<file path="config.mk">
export PLATFORM = asap7
export DESIGN_NAME = hazard_stall_ctrl
export DESIGN_NICKNAME = d
export VERILOG_FILES = /design/src/rtl/hazard_stall_ctrl.sv
export SDC_FILE = /design/constraint.sdc
export NUM_CORES = 1
export LEC_CHECK = 0
export BUFFER_PORTS_ARGS = -buffer_cell BUFx2_ASAP7_75t_R
export CAP_MARGIN = 20
export CORE_MARGIN = 1.2
export CORE_UTILIZATION = 35
export CORNER = BC
export DETAILED_ROUTE_END_ITERATION = 8
export HOLD_SLACK_MARGIN = 5.0
export PLACE_DENSITY = 0.64
export SYNTH_ARGS = -nofsm -noshare
export SYNTH_HDL_FRONTEND = slang
export SYNTH_SLANG_ARGS = --single-unit
export TNS_END_PERCENT = 100
</file>
<file path="constraint.sdc">
# times in ps, capacitances in fF
create_clock -name clk -period 360 [get_ports clk]
set_input_delay 36 -clock clk [delete_from_list [all_inputs] [get_ports clk]]
set_output_delay 36 -clock clk [all_outputs]
set_load 1 [all_outputs]
</file>
<file path="src/rtl/hazard_stall_ctrl.sv">
`default_nettype none
// ============================================================================
// Module      : hazard_stall_ctrl
// Description : Stall / flush controller for the stallable pipeline registers
//               (PC, IF/ID, ID/EX, EX/MEM). Detects load-use hazards in ID,
//               holds the front end while a multi-cycle multiply occupies EX,
//               squashes younger instructions on a taken branch resolved in
//               MEM, and keeps a saturating stall-cycle counter.
// Revision    : 1.0 - initial release
// ============================================================================
module hazard_stall_ctrl #(
    parameter int REG_W   = 5,
    parameter int MUL_LAT = 4,
    parameter int XZR     = 31,
    parameter int CNT_W   = 32
) (
    input  logic             clk,
    input  logic             Reset,
    input  logic [REG_W-1:0] Rn_ID,
    input  logic [REG_W-1:0] Rm_ID,
    input  logic             UsesRn_ID,
    input  logic             UsesRm_ID,
    input  logic [REG_W-1:0] Rd_EX,
    input  logic             MemRead_EX,
    input  logic             RegWrite_EX,
    input  logic             MulStart_EX,
    input  logic             BranchTaken_MEM,
    output logic             Stall_PC,
    output logic             Stall_IFID,
    output logic             Stall_IDEX,
    output logic             Flush_IFID,
    output logic             Flush_IDEX,
    output logic             Flush_EXMEM,
    output logic             Busy,
    output logic [CNT_W-1:0] StallCycles
);

    // Zero register index; writes to it never create a dependency.
    localparam logic [REG_W-1:0] C_XZR = REG_W'(XZR);

    // Wait-count loaded on multiply entry when MUL_WAIT is used (MUL_LAT > 2).
    localparam logic [3:0] C_WAIT_INIT = (MUL_LAT > 2) ? 4'(MUL_LAT - 2) : 4'd0;

    // With MUL_LAT == 2 the single stall cycle is the entry cycle itself, so
    // the FSM goes straight to MUL_LAST.
    localparam bit C_SKIP_WAIT = (MUL_LAT == 2);

    typedef enum logic [1:0] {
        ST_RUN      = 2'd0,
        ST_MUL_WAIT = 2'd1,
        ST_MUL_LAST = 2'd2
    } state_t;

    state_t           r_state;
    logic [3:0]       r_cnt;
    logic [CNT_W-1:0] r_stall_cycles;

    state_t           w_next_state;
    logic [3:0]       w_next_cnt;
    logic             w_lu;
    logic             w_mul_en;
    logic             w_rn_hit;
    logic             w_rm_hit;

    logic             w_stall_pc;
    logic             w_stall_ifid;
    logic             w_stall_idex;
    logic             w_flush_ifid;
    logic             w_flush_idex;
    logic             w_flush_exmem;

    // A single-cycle multiply needs no stall at all, so MulStart_EX is
    // masked off entirely in that build.
    generate
        if (MUL_LAT > 1) begin : g_mul_stall
            assign w_mul_en = MulStart_EX;
        end else begin : g_no_mul_stall
            assign w_mul_en = 1'b0;
        end
    endgenerate

    // Load-use hazard: a load in EX writes a register the ID instruction reads.
    assign w_rn_hit = UsesRn_ID && (Rn_ID == Rd_EX);
    assign w_rm_hit = UsesRm_ID && (Rm_ID == Rd_EX);
    assign w_lu     = MemRead_EX && RegWrite_EX && (Rd_EX != C_XZR)
                   && (w_rn_hit || w_rm_hit);

    // Mealy stall/flush decode and next-state logic; branch flush wins over
    // everything, and all controls are held low while reset is asserted.
    always_comb begin
        w_stall_pc    = 1'b0;
        w_stall_ifid  = 1'b0;
        w_stall_idex  = 1'b0;
        w_flush_ifid  = 1'b0;
        w_flush_idex  = 1'b0;
        w_flush_exmem = 1'b0;
        w_next_state  = r_state;
        w_next_cnt    = r_cnt;

        if (!Reset) begin
            w_next_state = ST_RUN;
            w_next_cnt   = 4'd0;
        end else if (BranchTaken_MEM) begin
            w_flush_ifid  = 1'b1;
            w_flush_idex  = 1'b1;
            w_flush_exmem = 1'b1;
            w_next_state  = ST_RUN;
            w_next_cnt    = 4'd0;
        end else begin
            case (r_state)
                ST_RUN: begin
                    if (w_mul_en) begin
                        // Freeze the front end and bubble EX/MEM while the
                        // multiply keeps EX busy.
                        w_stall_pc    = 1'b1;
                        w_stall_ifid  = 1'b1;
                        w_stall_idex  = 1'b1;
                        w_flush_exmem = 1'b1;
                        if (C_SKIP_WAIT) begin
                            w_next_state = ST_MUL_LAST;
                        end else begin
                            w_next_state = ST_MUL_WAIT;
                            w_next_cnt   = C_WAIT_INIT;
                        end
                    end else if (w_lu) begin
                        // One bubble is enough: next cycle the load is in MEM
                        // and forwarding covers the consumer.
                        w_stall_pc   = 1'b1;
                        w_stall_ifid = 1'b1;
                        w_flush_idex = 1'b1;
                    end
                end

                ST_MUL_WAIT: begin
                    w_stall_pc    = 1'b1;
                    w_stall_ifid  = 1'b1;
                    w_stall_idex  = 1'b1;
                    w_flush_exmem = 1'b1;
                    if (r_cnt == 4'd1) begin
                        w_next_state = ST_MUL_LAST;
                        w_next_cnt   = 4'd0;
                    end else begin
                        w_next_cnt = r_cnt - 4'd1;
                    end
                end

                ST_MUL_LAST: begin
                    // MulStart_EX is still high for the same multiply here,
                    // so only the load-use check applies.
                    if (w_lu) begin
                        w_stall_pc   = 1'b1;
                        w_stall_ifid = 1'b1;
                        w_flush_idex = 1'b1;
                    end
                    w_next_state = ST_RUN;
                end

                default: begin
                    w_next_state = ST_RUN;
                    w_next_cnt   = 4'd0;
                end
            endcase
        end
    end

    // State and wait-count registers.
    always_ff @(posedge clk) begin
        if (!Reset) begin
            r_state <= ST_RUN;
            r_cnt   <= 4'd0;
        end else begin
            r_state <= w_next_state;
            r_cnt   <= w_next_cnt;
        end
    end

    // Saturating count of cycles in which the PC was held.
    always_ff @(posedge clk) begin
        if (!Reset) begin
            r_stall_cycles <= '0;
        end else if (w_stall_pc && (r_stall_cycles != {CNT_W{1'b1}})) begin
            r_stall_cycles <= r_stall_cycles + CNT_W'(1);
        end
    end

    assign Stall_PC    = w_stall_pc;
    assign Stall_IFID  = w_stall_ifid;
    assign Stall_IDEX  = w_stall_idex;
    assign Flush_IFID  = w_flush_ifid;
    assign Flush_IDEX  = w_flush_idex;
    assign Flush_EXMEM = w_flush_exmem;
    assign Busy        = Reset && (r_state == ST_MUL_WAIT);
    assign StallCycles = r_stall_cycles;

endmodule
`default_nettype wire

</file>
### Yosys cells after proc, flatten, opt, wreduce, memory -nomap -nowiden

Cells that the tools add are included.

* eq/ne operators: 9
* multiplexer cells: 23
* bitwise operators: 2
* $add $sub $neg: 2
* reduce and logical (&&, ||, !) cells: 12

Operators by type and width (count)
* 32-bit by 1-bit adder with 32-bit output (second input constant): 1
* 32-bit inequality test (second input constant): 1
* 1-bit two-way mux: 14
* 4-bit one-hot mux with 3 select lines: 1
* 5-bit == test: 2
* 4-bit two-way mux: 2
* 1-bit logical AND: 7
* 5-bit inequality test (second input constant): 1
* 4-bit by 1-bit == test with 1-bit output (second input constant): 1
* 2-bit two-way mux: 2
* 2-bit inequality test (second input constant): 2
* 1-bit one-hot mux with 2 select lines: 2
* 2-bit one-hot mux with 2 select lines: 1
* 2-bit AND reduction: 2
* 4-bit by 1-bit subtractor with 4-bit output (second input constant): 1
* 1-bit one-hot mux with 3 select lines: 1
* 2-bit by 1-bit == test with 1-bit output (second input constant): 1
* 2-bit == test (second input constant): 1
* 2-bit logical NOT: 1
* 1-bit NOT: 2
* 2-bit OR reduction: 1
* 1-bit logical OR: 1

* output and inout port bits: 39
* bits of input ports: 23
* flip-flop bits (word level): 38
* logic and storage cells: 51

### Longest topological paths before layout

Gate-level depths: netlist (run 1).

* depth after elaboration: 10
* depth in mapped cells: 8

### Worst setup path after synthesis (run 1)

OpenSTA, ideal clock, no wires.

* path type: reg2reg
* start: reg r_stall_cycles[1], in the netlist StallCycles[1]
* end: reg r_stall_cycles[11], in the netlist StallCycles[11]
* setup slack: 110.5 ps
* buffers on the path: 2
* library setup time: 15.2 ps
* arrival: 234.3 ps
* clock period less this slack: 249.5 ps
* cell stages (with the launch flop): 8
* cells stage by stage: DFFHQNx1 OR5x1 OR5x1 BUFx3 OR3x2 BUFx3 NAND2x1 OA211x2

* word-level cells in the longest chain between the ends: 2

RTL lines
* start: declaration: RTL line 56 `logic [CNT_W-1:0] r_stall_cycles;`
* start signal: assignment: RTL line 182 `r_stall_cycles <= r_stall_cycles + CNT_W'(1);`
* parallel branches: the longest is 2 deep, another holds 32-bit by 1-bit adder with 32-bit output

Several ways; the timed one is not identified.
A chain may end at the register's enable or synchronous reset.

### Worst setup path in the final report (run 1)

* start: reg r_state[0]
* end: out Stall_PC

* word-level cells in the longest chain between the ends: 4

RTL lines
* start: declaration: RTL line 54 `state_t r_state;`
* start signal: assignment: RTL line 172 `r_state <= w_next_state;`
* 2-bit == test, or another cell as far along: RTL line 110 `case (r_state)`
* 1-bit one-hot mux with 3 select lines *: RTL line 110
* 1-bit two-way mux *: RTL line 103 `end else if (BranchTaken_MEM) begin`
* 1-bit two-way mux *: RTL line 100 `if (!Reset) begin`
* end: declaration: RTL line 28 `output logic Stall_PC,`

Every way passes the cells marked *; elsewhere a longest branch is shown, timed or not.

==> results of run 1 <==
## worst reg2reg max path, stage by stage (launching register included)
cell and delay (ps):
DFFHQNx1 50, OR5x1 48, OR5x1 63, OR3x2 68
NAND2x1 45, OA211x2 28
## worst paths after layout
check | to | slack (ps) | cells past startpoint
worst min register to register | StallCycles[18] | 45 | 1
worst max register to register | StallCycles[13] | 52 | 5
worst min-delay path | r_state[1] | 27 | 3
worst max-delay path | Stall_PC | 51 | 7
## synth_stat cells
master	number
NOR3x1	2
AO21x1	10
BUFx3	4
AND2x2	13
BUFx2	12
OR2x2	4
OA211x2	9
AOI211x1	4
OA21x2	16
AO22x1	1
OR5x1	5
XNOR2x2	10
OR3x2	2
OR3x1	17
OAI21x1	3
AO31x2	14
OR4x1	17
AND5x1	6
NAND2x1	3
NOR2x1	11
AOI21x1	5
INVx1	49
DFFHQNx1	38
AND4x1	10
OA31x2	4
AO32x1	1
AND3x1	11
## power by group
group | switching [mW] | leakage, nW | total (mW) | internal [mW]
Sequential | 0.00142 | 6.26 | 0.161 | 0.159
Combinational | 0.0176 | 18.4 | 0.0375 | 0.0199
Clock | 0.0571 | 0.402 | 0.0857 | 0.0286
## cells in the final DEF, fill, tap and decap left out, drive strengths merged, types with 6 or more instances in the layout
| cell | n |
|---|---|
| INV | 51 |
| OA21 | 16 |
| AO21 | 10 |
| OA211 | 9 |
| OR4 | 17 |
| OR3 | 19 |
| BUF | 71 |
| XNOR2 | 10 |
| AND5 | 6 |
| DFFHQN | 38 |
| AND3 | 11 |
| AND2 | 13 |
| AND4 | 10 |
| NOR2 | 11 |
| AO31 | 14 |
## logic make-up (layout without fill, tap and decap cells)
kind of cell / count (synthesis) / in the layout / share of synthesized area [%]
buffers and inverters: 65 / 122 / 9.526
AND/OR/NAND/NOR: 101 / 101 / 27.51
AO/OA/AOI/OAI: 67 / 67 / 27.09
flip-flops: 38 / 38 / 31.34
XOR/XNOR: 10 / 10 / 4.536
## sequential cells by signal, summed over array words and instances (netlist names)
register and flops:
r_state 2, StallCycles 32, r_cnt 4
## stage by stage
| step | worst slack [ps] | hold WS [ps] |
|---|---|---|
| after floorplan | 110.5 | 41.54 |
| after global placement | 60.49 | 43.59 |
| after detailed placement | 57.21 | 44.11 |
| after CTS | 54.41 | 26.63 |
| after global routing | 41.52 | 25.80 |
| final | 50.56 | 27.01 |
## layout make-up
type	count	area, um^2	share of cell area (%)
clock buffer	6	0.4811	1.155
clock inverter	2	0.1458	0.3500
inverter	49	2.143	5.145
multi-input combinational	178	20.91	50.19
sequential	38	11.08	26.60
tap	72	2.100	5.040
timing repair buffer	65	4.797	11.52
## metal layers
metal / up-vias / routed length (um)
M7: - / 0
M6: 0 / 0
M5: 0 / 29
M4: 36 / 103
M3: 180 / 321
M2: 1460 / 298
M1: 1109 / -
==> flow_summary_export.csv, run 1 <==
group,metric,value,unit
setup_path,worstPathCellList,"INVx1, OA21x2, OA21x2, OAI21x1, INVx1, BUFx3, BUFx2",
global_route,m4_usage,3.485,%
setup_path,cp-end-kind,"output port",
clocking,cts_root_buffer,"BUFx2",
clocking,htreeDepth,2,
global_route,grt_max_degree,34,
floorplanning,initial_utilization,36.41,%
setup_path,crit_family,"buffers and inverters",
pwr,power,283.9,uW
floorplanning,die_w,12.45,um
sta,slew_headroom,65.16,%
global_route,first_global_vias,2580,
place,numPortBuffers,61,
clocking,clk_latency,40,ps
clocking,cts_buffers,5,
logic_synthesis,syn_inst,281,
logic_synthesis,synth_fp_nets,304,
pwr,p_per_area,6815,nW/um^2
logic_synthesis,yosysSeqAreaShare,31.34,%
logic_synthesis,yosys_register_bits,38,
place,dp_hpwl,559.2,um
clocking,clkTransAtPathRegs,28,ps
clocking,postCtsHoldBufs,0,
global_route,grt_pass1_wl,1.212,mm
clocking,cts.path.max_buffers,2,
sta,worstMarginPinSlew,111.5,ps
setup_path,cp-start-kind,"flop",
clocking,cts_setup_buffers,0,
place,dpl_cell_area,41.03,um^2
pwr,leakage,25.07,nW
cells_and_area,diodes,0,
clocking,cts_tree,"built",
cells_and_area,fin_cells,410,
cells_and_area,fillCellCount,510,
logic_synthesis,syn-cell-area,35.36,um^2
detailed_routing,ant_nets,0,
detailed_routing,vias_per_cell,6.793,
floorplanning,dieArea,155.0,um^2
cells_and_area,final_nets,360,
sta,hold_viol_final,0,
setup_path,critPathMaxStageDelay,51,ps
cells_and_area,drive_gt1_share,42.90,%
setup_path,critPathLaunch,"r_state[0]",
sta,slew_violations,0,
floorplanning,core,97.10,um^2
setup_path,slowest_stage,"DFFHQNx1",
logic_synthesis,synth_area_leaders,"DFFHQNx1 (31%), AO31x2 (9.2%), INVx1 (6.1%)",
global_route,grt_overflow,0,
setup_path,arrival,273,ps
clocking,cts_resized,0,
hold_path,hold_path.class,"input pin to flop",
detailed_routing,drt_iter0_markers,36,
global_route,grt.busiest_layer,"M2",
floorplanning,die_y,12.45,um
sta,period_minus_slack,309.4,ps
global_route,m2_usage,13.47,%
global_route,grt.total_usage,5.986,%
logic_synthesis,yosys.area.top_type,"DFFHQNx1",
setup_path,cp_max_fo,20,
logic_synthesis,yosysTopAreaCellShare,31.34,%
pwr,ir_drop,0.001962,V
logic_synthesis,synth.avg_cell_area,0.1258,um^2
hold_path,hold_path.startpoint,"BranchTaken_MEM",
detailed_routing,wl_per_cell,1.837,um
clocking,clock-sinks,38,
sta,min_period_over_period,85.96,%
place,dp_cells,402,
sta,max_freq,3232,MHz
sta,rsz0062_at_grt,"no",
sta,final.setup_skew,3.885,ps
cells_and_area,fin_util,42.90,%
place,globalplace.congestion,0.5403,
cells_and_area,area_growth,17.82,%
floorplanning,rows,36,
logic_synthesis,synth_cell_types,27,
setup_path,path_buf_inv,4,
setup_path,required,324,ps
cells_and_area,fin_area,41.66,um^2
detailed_routing,drt-total-wl,753,um
run_status,status,"finished clean",
run,drv_cap,0,
detailed_routing,drc,0,
detailed_routing,dr.pass1.iters,4,
sta,setup_viol,0,
sta,tns,0,ps
global_route,grt_use_m3,10.54,%
logic_synthesis,yosys_warnings,1,
detailed_routing,vias,2785,
floorplanning,ios,62,
setup_path,path_class,"flop to output port",
setup_path,r2r_start,"StallCycles[1]",
Note: power is estimated with default switching activity, not from simulation.
==> run 2, diff against run 1 <==
==> constraint.sdc (replaced) <==
# times in ps, capacitances in fF
create_clock -name clk -period 290 [get_ports clk]
set_input_delay 29 -clock clk [delete_from_list [all_inputs] [get_ports clk]]
set_output_delay 29 -clock clk [all_outputs]
set_load 1 [all_outputs]
==> run 2 against run 1 <==
Combinational power rose by 26%. Final area up 1.4%. Sequential cell count unchanged. Worst hold slack worse by 7.1 ps. Utilization up 0.60 points. Global-route usage grew 0.21 points. Sequential share of layout area is 0.37 points lower. Sequential power is 24% higher. Register-to-register slack worse by 19 ps. Critical path type unchanged.
==> flow_summary_export.csv, run 2 (synthesis results as in run 1) <==
group,metric,value,unit
clocking,cts_resized,0,
global_route,grt.total_usage,6.195,%
floorplanning,dieArea,155.0,um^2
floorplanning,die_w,12.45,um
floorplanning,ios,62,
floorplanning,rows,36,
cells_and_area,fillCellCount,514,
setup_path,cp-start-kind,"flop",
pwr,p_per_area,8098,nW/um^2
cells_and_area,seq_area,11.08,um^2
hold_path,hold_path.class,"input pin to flop",
global_route,grt_overflow,0,
clocking,postCtsHoldBufs,0,
cells_and_area,area_growth,19.47,%
clocking,clk_latency,40,ps
run_status,status,"finished clean",
sta,hold_viol_final,0,
cells_and_area,largest_register_ffs,32,
cells_and_area,final_common_cell,"BUFx2",
pwr,ir_drop,0.002048,V
place,dp_cells,409,
global_route,grt_max_degree,34,
setup_path,arrival,233,ps
detailed_routing,dr.pass1.iters,4,
setup_path,required,261,ps
detailed_routing,vias_per_cell,6.643,
global_route,grt_pass1_wl,1.247,mm
clocking,clkTransAtPathRegs,26,ps
clocking,cts_tree,"built",
pwr,leakage,26.16,nW
cells_and_area,diodes,0,
detailed_routing,wl_per_cell,1.841,um
floorplanning,core,97.10,um^2
sta,tns,0,ps
detailed_routing,drt_iter0_markers,74,
place,dp_hpwl,593.9,um
floorplanning,initial_utilization,36.41,%
clocking,htreeDepth,2,
clocking,clock-sinks,38,
setup_path,cp_max_fo,28,
setup_path,critPathMaxStageDelay,51,ps
place,globalplace.congestion,0.5597,
setup_path,path_buf_inv,4,
sta,rsz0062_at_grt,"no",
cells_and_area,layout_common_cells,"BUFx2 (66), INVx1 (49), DFFHQNx1 (38), OR4x1 (17), OR3x1 (17)",
place,numPortBuffers,61,
detailed_routing,drc,0,
setup_path,cp-end-kind,"output port",
sta,slew_violations,0,
clocking,cts_setup_buffers,0,
detailed_routing,ant_nets,0,
setup_path,slowest_stage,"DFFHQNx1",
detailed_routing,vias,2757,
setup_path,worstPathCellList,"INVx1, OA21x2, OA21x2, OAI21x1, INVx1, BUFx6f, BUFx2",
sta,worstMarginPinSlew,68.62,ps
sta,final.setup_skew,3.668,ps
detailed_routing,drt-total-wl,764,um
cells_and_area,final_nets,367,
cells_and_area,fin_cells,415,
sta,max_freq,3819,MHz
floorplanning,die_y,12.45,um
cells_and_area,multiInputGateArea,20.91,um^2
clocking,cts_root_buffer,"BUFx2",
sta,period_minus_slack,261.8,ps
clocking,cts_buffers,5,
run,drv_cap,0,
sta,setup_viol,0,
clocking,cts.path.max_buffers,2,
global_route,first_global_vias,2694,
sta,min_period_over_period,90.29,%
sta,slew_headroom,78.56,%
cells_and_area,drive_gt1_share,43.73,%
setup_path,crit_family,"buffers and inverters",
setup_path,path_class,"flop to output port",
run 2: final timing paths:
check                                     start         endpoint  slack [ps]  cells past startpoint
worst min register to register  StallCycles[18]  StallCycles[18]          44                      1
worst max-delay path                 r_state[0]       Stall_IFID          28                      7
worst max register to register   StallCycles[1]  StallCycles[16]          33                      6
worst min-delay path            BranchTaken_MEM       r_state[1]          20                      3
run 2: worst min-delay path: stages:
cell    delay (ps)
BUFx2           13
NOR2x1          16
AND3x1          16
run 2: stage by stage:
stage          cell area [um^2]  utilization, %  setup slack (ps)  hold WS, ps  power, mW
6_report                  42.24           43.50             28.17        19.87     0.3421
5_1_grt                   42.24           43.50             21.39        21.24     0.3503
4_1_cts                   42.24           43.50             31.60        21.47     0.3431
3_5_place_dp              41.76           43.00             29.35        43.86     0.2550
3_3_place_gp              41.76           43.00             31.85        42.71     0.2547
2_1_floorplan             35.36               -             40.47        41.54     0.2401
run 2: layout make-up:
type / count / area share (%)
Tap cell: 72 / 4.971
Timing Repair Buffer: 72 / 13.08
Clock buffer: 6 / 1.139
Inverter: 49 / 5.074
Multi-Input combinational cell: 178 / 49.50
Sequential cell: 38 / 26.23
run 2: layer usage:
| layer | wire (um) | GRT usage, % | up-vias |
|---|---|---|---|
| M3 | 347 | 11.72 | 160 |
| M4 | 92 | 3.249 | 28 |
| M5 | 24 | 1.999 | 2 |
| M2 | 298 | 13.40 | 1444 |
| M7 | 0 | 0 | - |
| M6 | 0 | 0 | 2 |
| M1 | - | - | 1121 |
run 2: where the power goes:
group	internal [mW]	switching, mW
clock network	0.0317	0.0638
logic	0.0252	0.0219
registers	0.198	0.00179
total	0.254	0.0875
==> run 3, diff against run 2 <==
--- a/config.mk
+++ b/config.mk
@@ -12,7 +12,8 @@
 export CORNER = BC
 export DETAILED_ROUTE_END_ITERATION = 8
 export HOLD_SLACK_MARGIN = 5.0
-export PLACE_DENSITY = 0.64
+export PLACE_DENSITY_LB_ADDON = 0.3
+export SLEW_MARGIN = 0
 export SYNTH_ARGS = -nofsm -noshare
 export SYNTH_HDL_FRONTEND = slang
 export SYNTH_SLANG_ARGS = --single-unit
==> run 3 against run 2 <==
Sequential cell count stayed put. Cell count up 0.72%. Global-route usage decreased by 0.10 points. Worst hold slack improved by 1.5 ps. Sequential power hardly changed. Critical path type unchanged.
==> flow_summary_export.csv, run 3 (synthesis results as in run 1) <==
group,metric,value,unit
run_status,status,"finished clean",
sta,slew_headroom,78.94,%
clocking,cts_resized,0,
place,dpl_cell_area,41.79,um^2
global_route,first_global_vias,2641,
detailed_routing,drt-total-wl,755,um
setup_path,cp-start-kind,"flop",
clocking,clock-sinks,38,
clocking,clkTransAtPathRegs,25,ps
place,numPortBuffers,61,
global_route,grt_overflow,0,
clocking,cts_tree,"built",
detailed_routing,dr.pass1.iters,3,
sta,setup_viol,0,
pwr,p_per_area,8768,nW/um^2
clocking,cts_root_buffer,"BUFx2",
hold_path,hold_path.class,"input pin to flop",
cells_and_area,diodes,0,
detailed_routing,drc,0,
detailed_routing,m4_wirelength,98,um
sta,tns,0,ps
pwr,ir_drop,0.002214,V
sta,min_period_over_period,93.19,%
cells_and_area,fin_util,43.84,%
pwr,power,373.3,uW
detailed_routing,drt_iter0_markers,89,
cells_and_area,area_growth,20.41,%
setup_path,path_buf_inv,4,
setup_path,reg2reg_slack,21,ps
sta,slew_violations,0,
global_route,grt.total_usage,6.094,%
detailed_routing,wl_m2,300,um
detailed_routing,ant_nets,0,
place,dp_hpwl,586.1,um
pwr,leakage,26.31,nW
floorplanning,core,97.10,um^2
setup_path,path_class,"flop to output port",
cells_and_area,final_common_cell,"BUFx2",
detailed_routing,vias,2741,
clocking,postCtsHoldBufs,0,
setup_path,cp_max_fo,19,
floorplanning,die_y,12.45,um
clocking,cts_setup_buffers,0,
cells_and_area,largest_register_ffs,32,
setup_path,worstPathCellList,"INVx1, OA21x2, OA21x2, OAI21x1, INVx1, BUFx6f, BUFx2",
setup_path,cp-end-kind,"output port",
setup_path,crit_family,"buffers and inverters",
setup_path,required,261,ps
sta,hold_viol_final,0,
detailed_routing,vias_per_cell,6.557,
setup_path,arrival,241,ps
sta,rsz0062_at_grt,"no",
floorplanning,ios,62,
place,dp_cells,410,
cells_and_area,drive_gt1_share,44.22,%
global_route,grt_pass1_wl,1.226,mm
detailed_routing,wl_per_cell,1.806,um
global_route,grt_max_degree,34,
clocking,clk_latency,40,ps
clocking,htreeDepth,2,
cells_and_area,layout_common_cells,"BUFx2 (67), INVx1 (49), DFFHQNx1 (38), OR4x1 (17), OR3x1 (17)",
floorplanning,initial_utilization,36.41,%
sta,worstMarginPinSlew,67.38,ps
cells_and_area,fin_cells,418,
place,globalplace.congestion,0.5363,
floorplanning,rows,36,
run,drv_cap,0,
floorplanning,die_w,12.45,um
cells_and_area,final_nets,368,
sta,max_freq,3700,MHz
detailed_routing,dr_wl_m3,331,um
sta,final.setup_skew,3.592,ps
floorplanning,dieArea,155.0,um^2
cells_and_area,fin_area,42.57,um^2
sta,period_minus_slack,270.3,ps
setup_path,slowest_stage,"DFFHQNx1",
clocking,cts.path.max_buffers,2,
clocking,cts_buffers,5,
setup_path,critPathMaxStageDelay,50,ps
## run 3: cell types whose count changed in the layout (fill, tap and decap cells not counted)
cell,delta
BUFx12,+1
BUFx3,+2
BUFx2,+1
BUFx6f,-1
## run 3: metal layers
layer	global-route usage (%)	part of all wire, %
M5	1.729	3.0
M2	13.68	40
M4	3.485	13
M6	0	0
M7	0	0
M3	11.04	44
## run 3: final timing paths
| check | startpoint | end | cells past startpoint |
|---|---|---|---|
| setup / recovery | r_state[0] | Stall_IFID | 7 |
| hold / removal | BranchTaken_MEM | r_state[1] | 3 |
| hold reg to reg | StallCycles[18] | StallCycles[18] | 1 |
| setup reg to reg | StallCycles[1] | StallCycles[27] | 6 |
## run 3: cell type report
type / instances / area (um^2)
flip-flops and latches: 38 / 11.08
multi-input cells: 178 / 20.91
fillers: 516 / 54.53
clock buffers: 8 / 0.7873
inverters: 49 / 2.143
well taps: 72 / 2.100
repair buffers: 73 / 5.555
## run 3: tightest hold or removal path: stages
cell	delay (ps)
BUFx2	13
NOR2x1	16
AND3x1	16
## run 3: report_power, final
group / internal, mW / total, mW / switching (mW)
registers: 0.198 / 0.199 / 0.00177
clock network: 0.0592 / 0.127 / 0.0674
logic: 0.0255 / 0.0473 / 0.0218
## run 3: stage by stage
step                      setup WS, ps  hold WS [ps]
after detailed placement         26.00         43.62
final                            19.75         21.39
after global placement           27.92         43.05
after CTS                        21.91         21.13
after floorplan                  40.47         41.54
after global routing             8.114         22.19
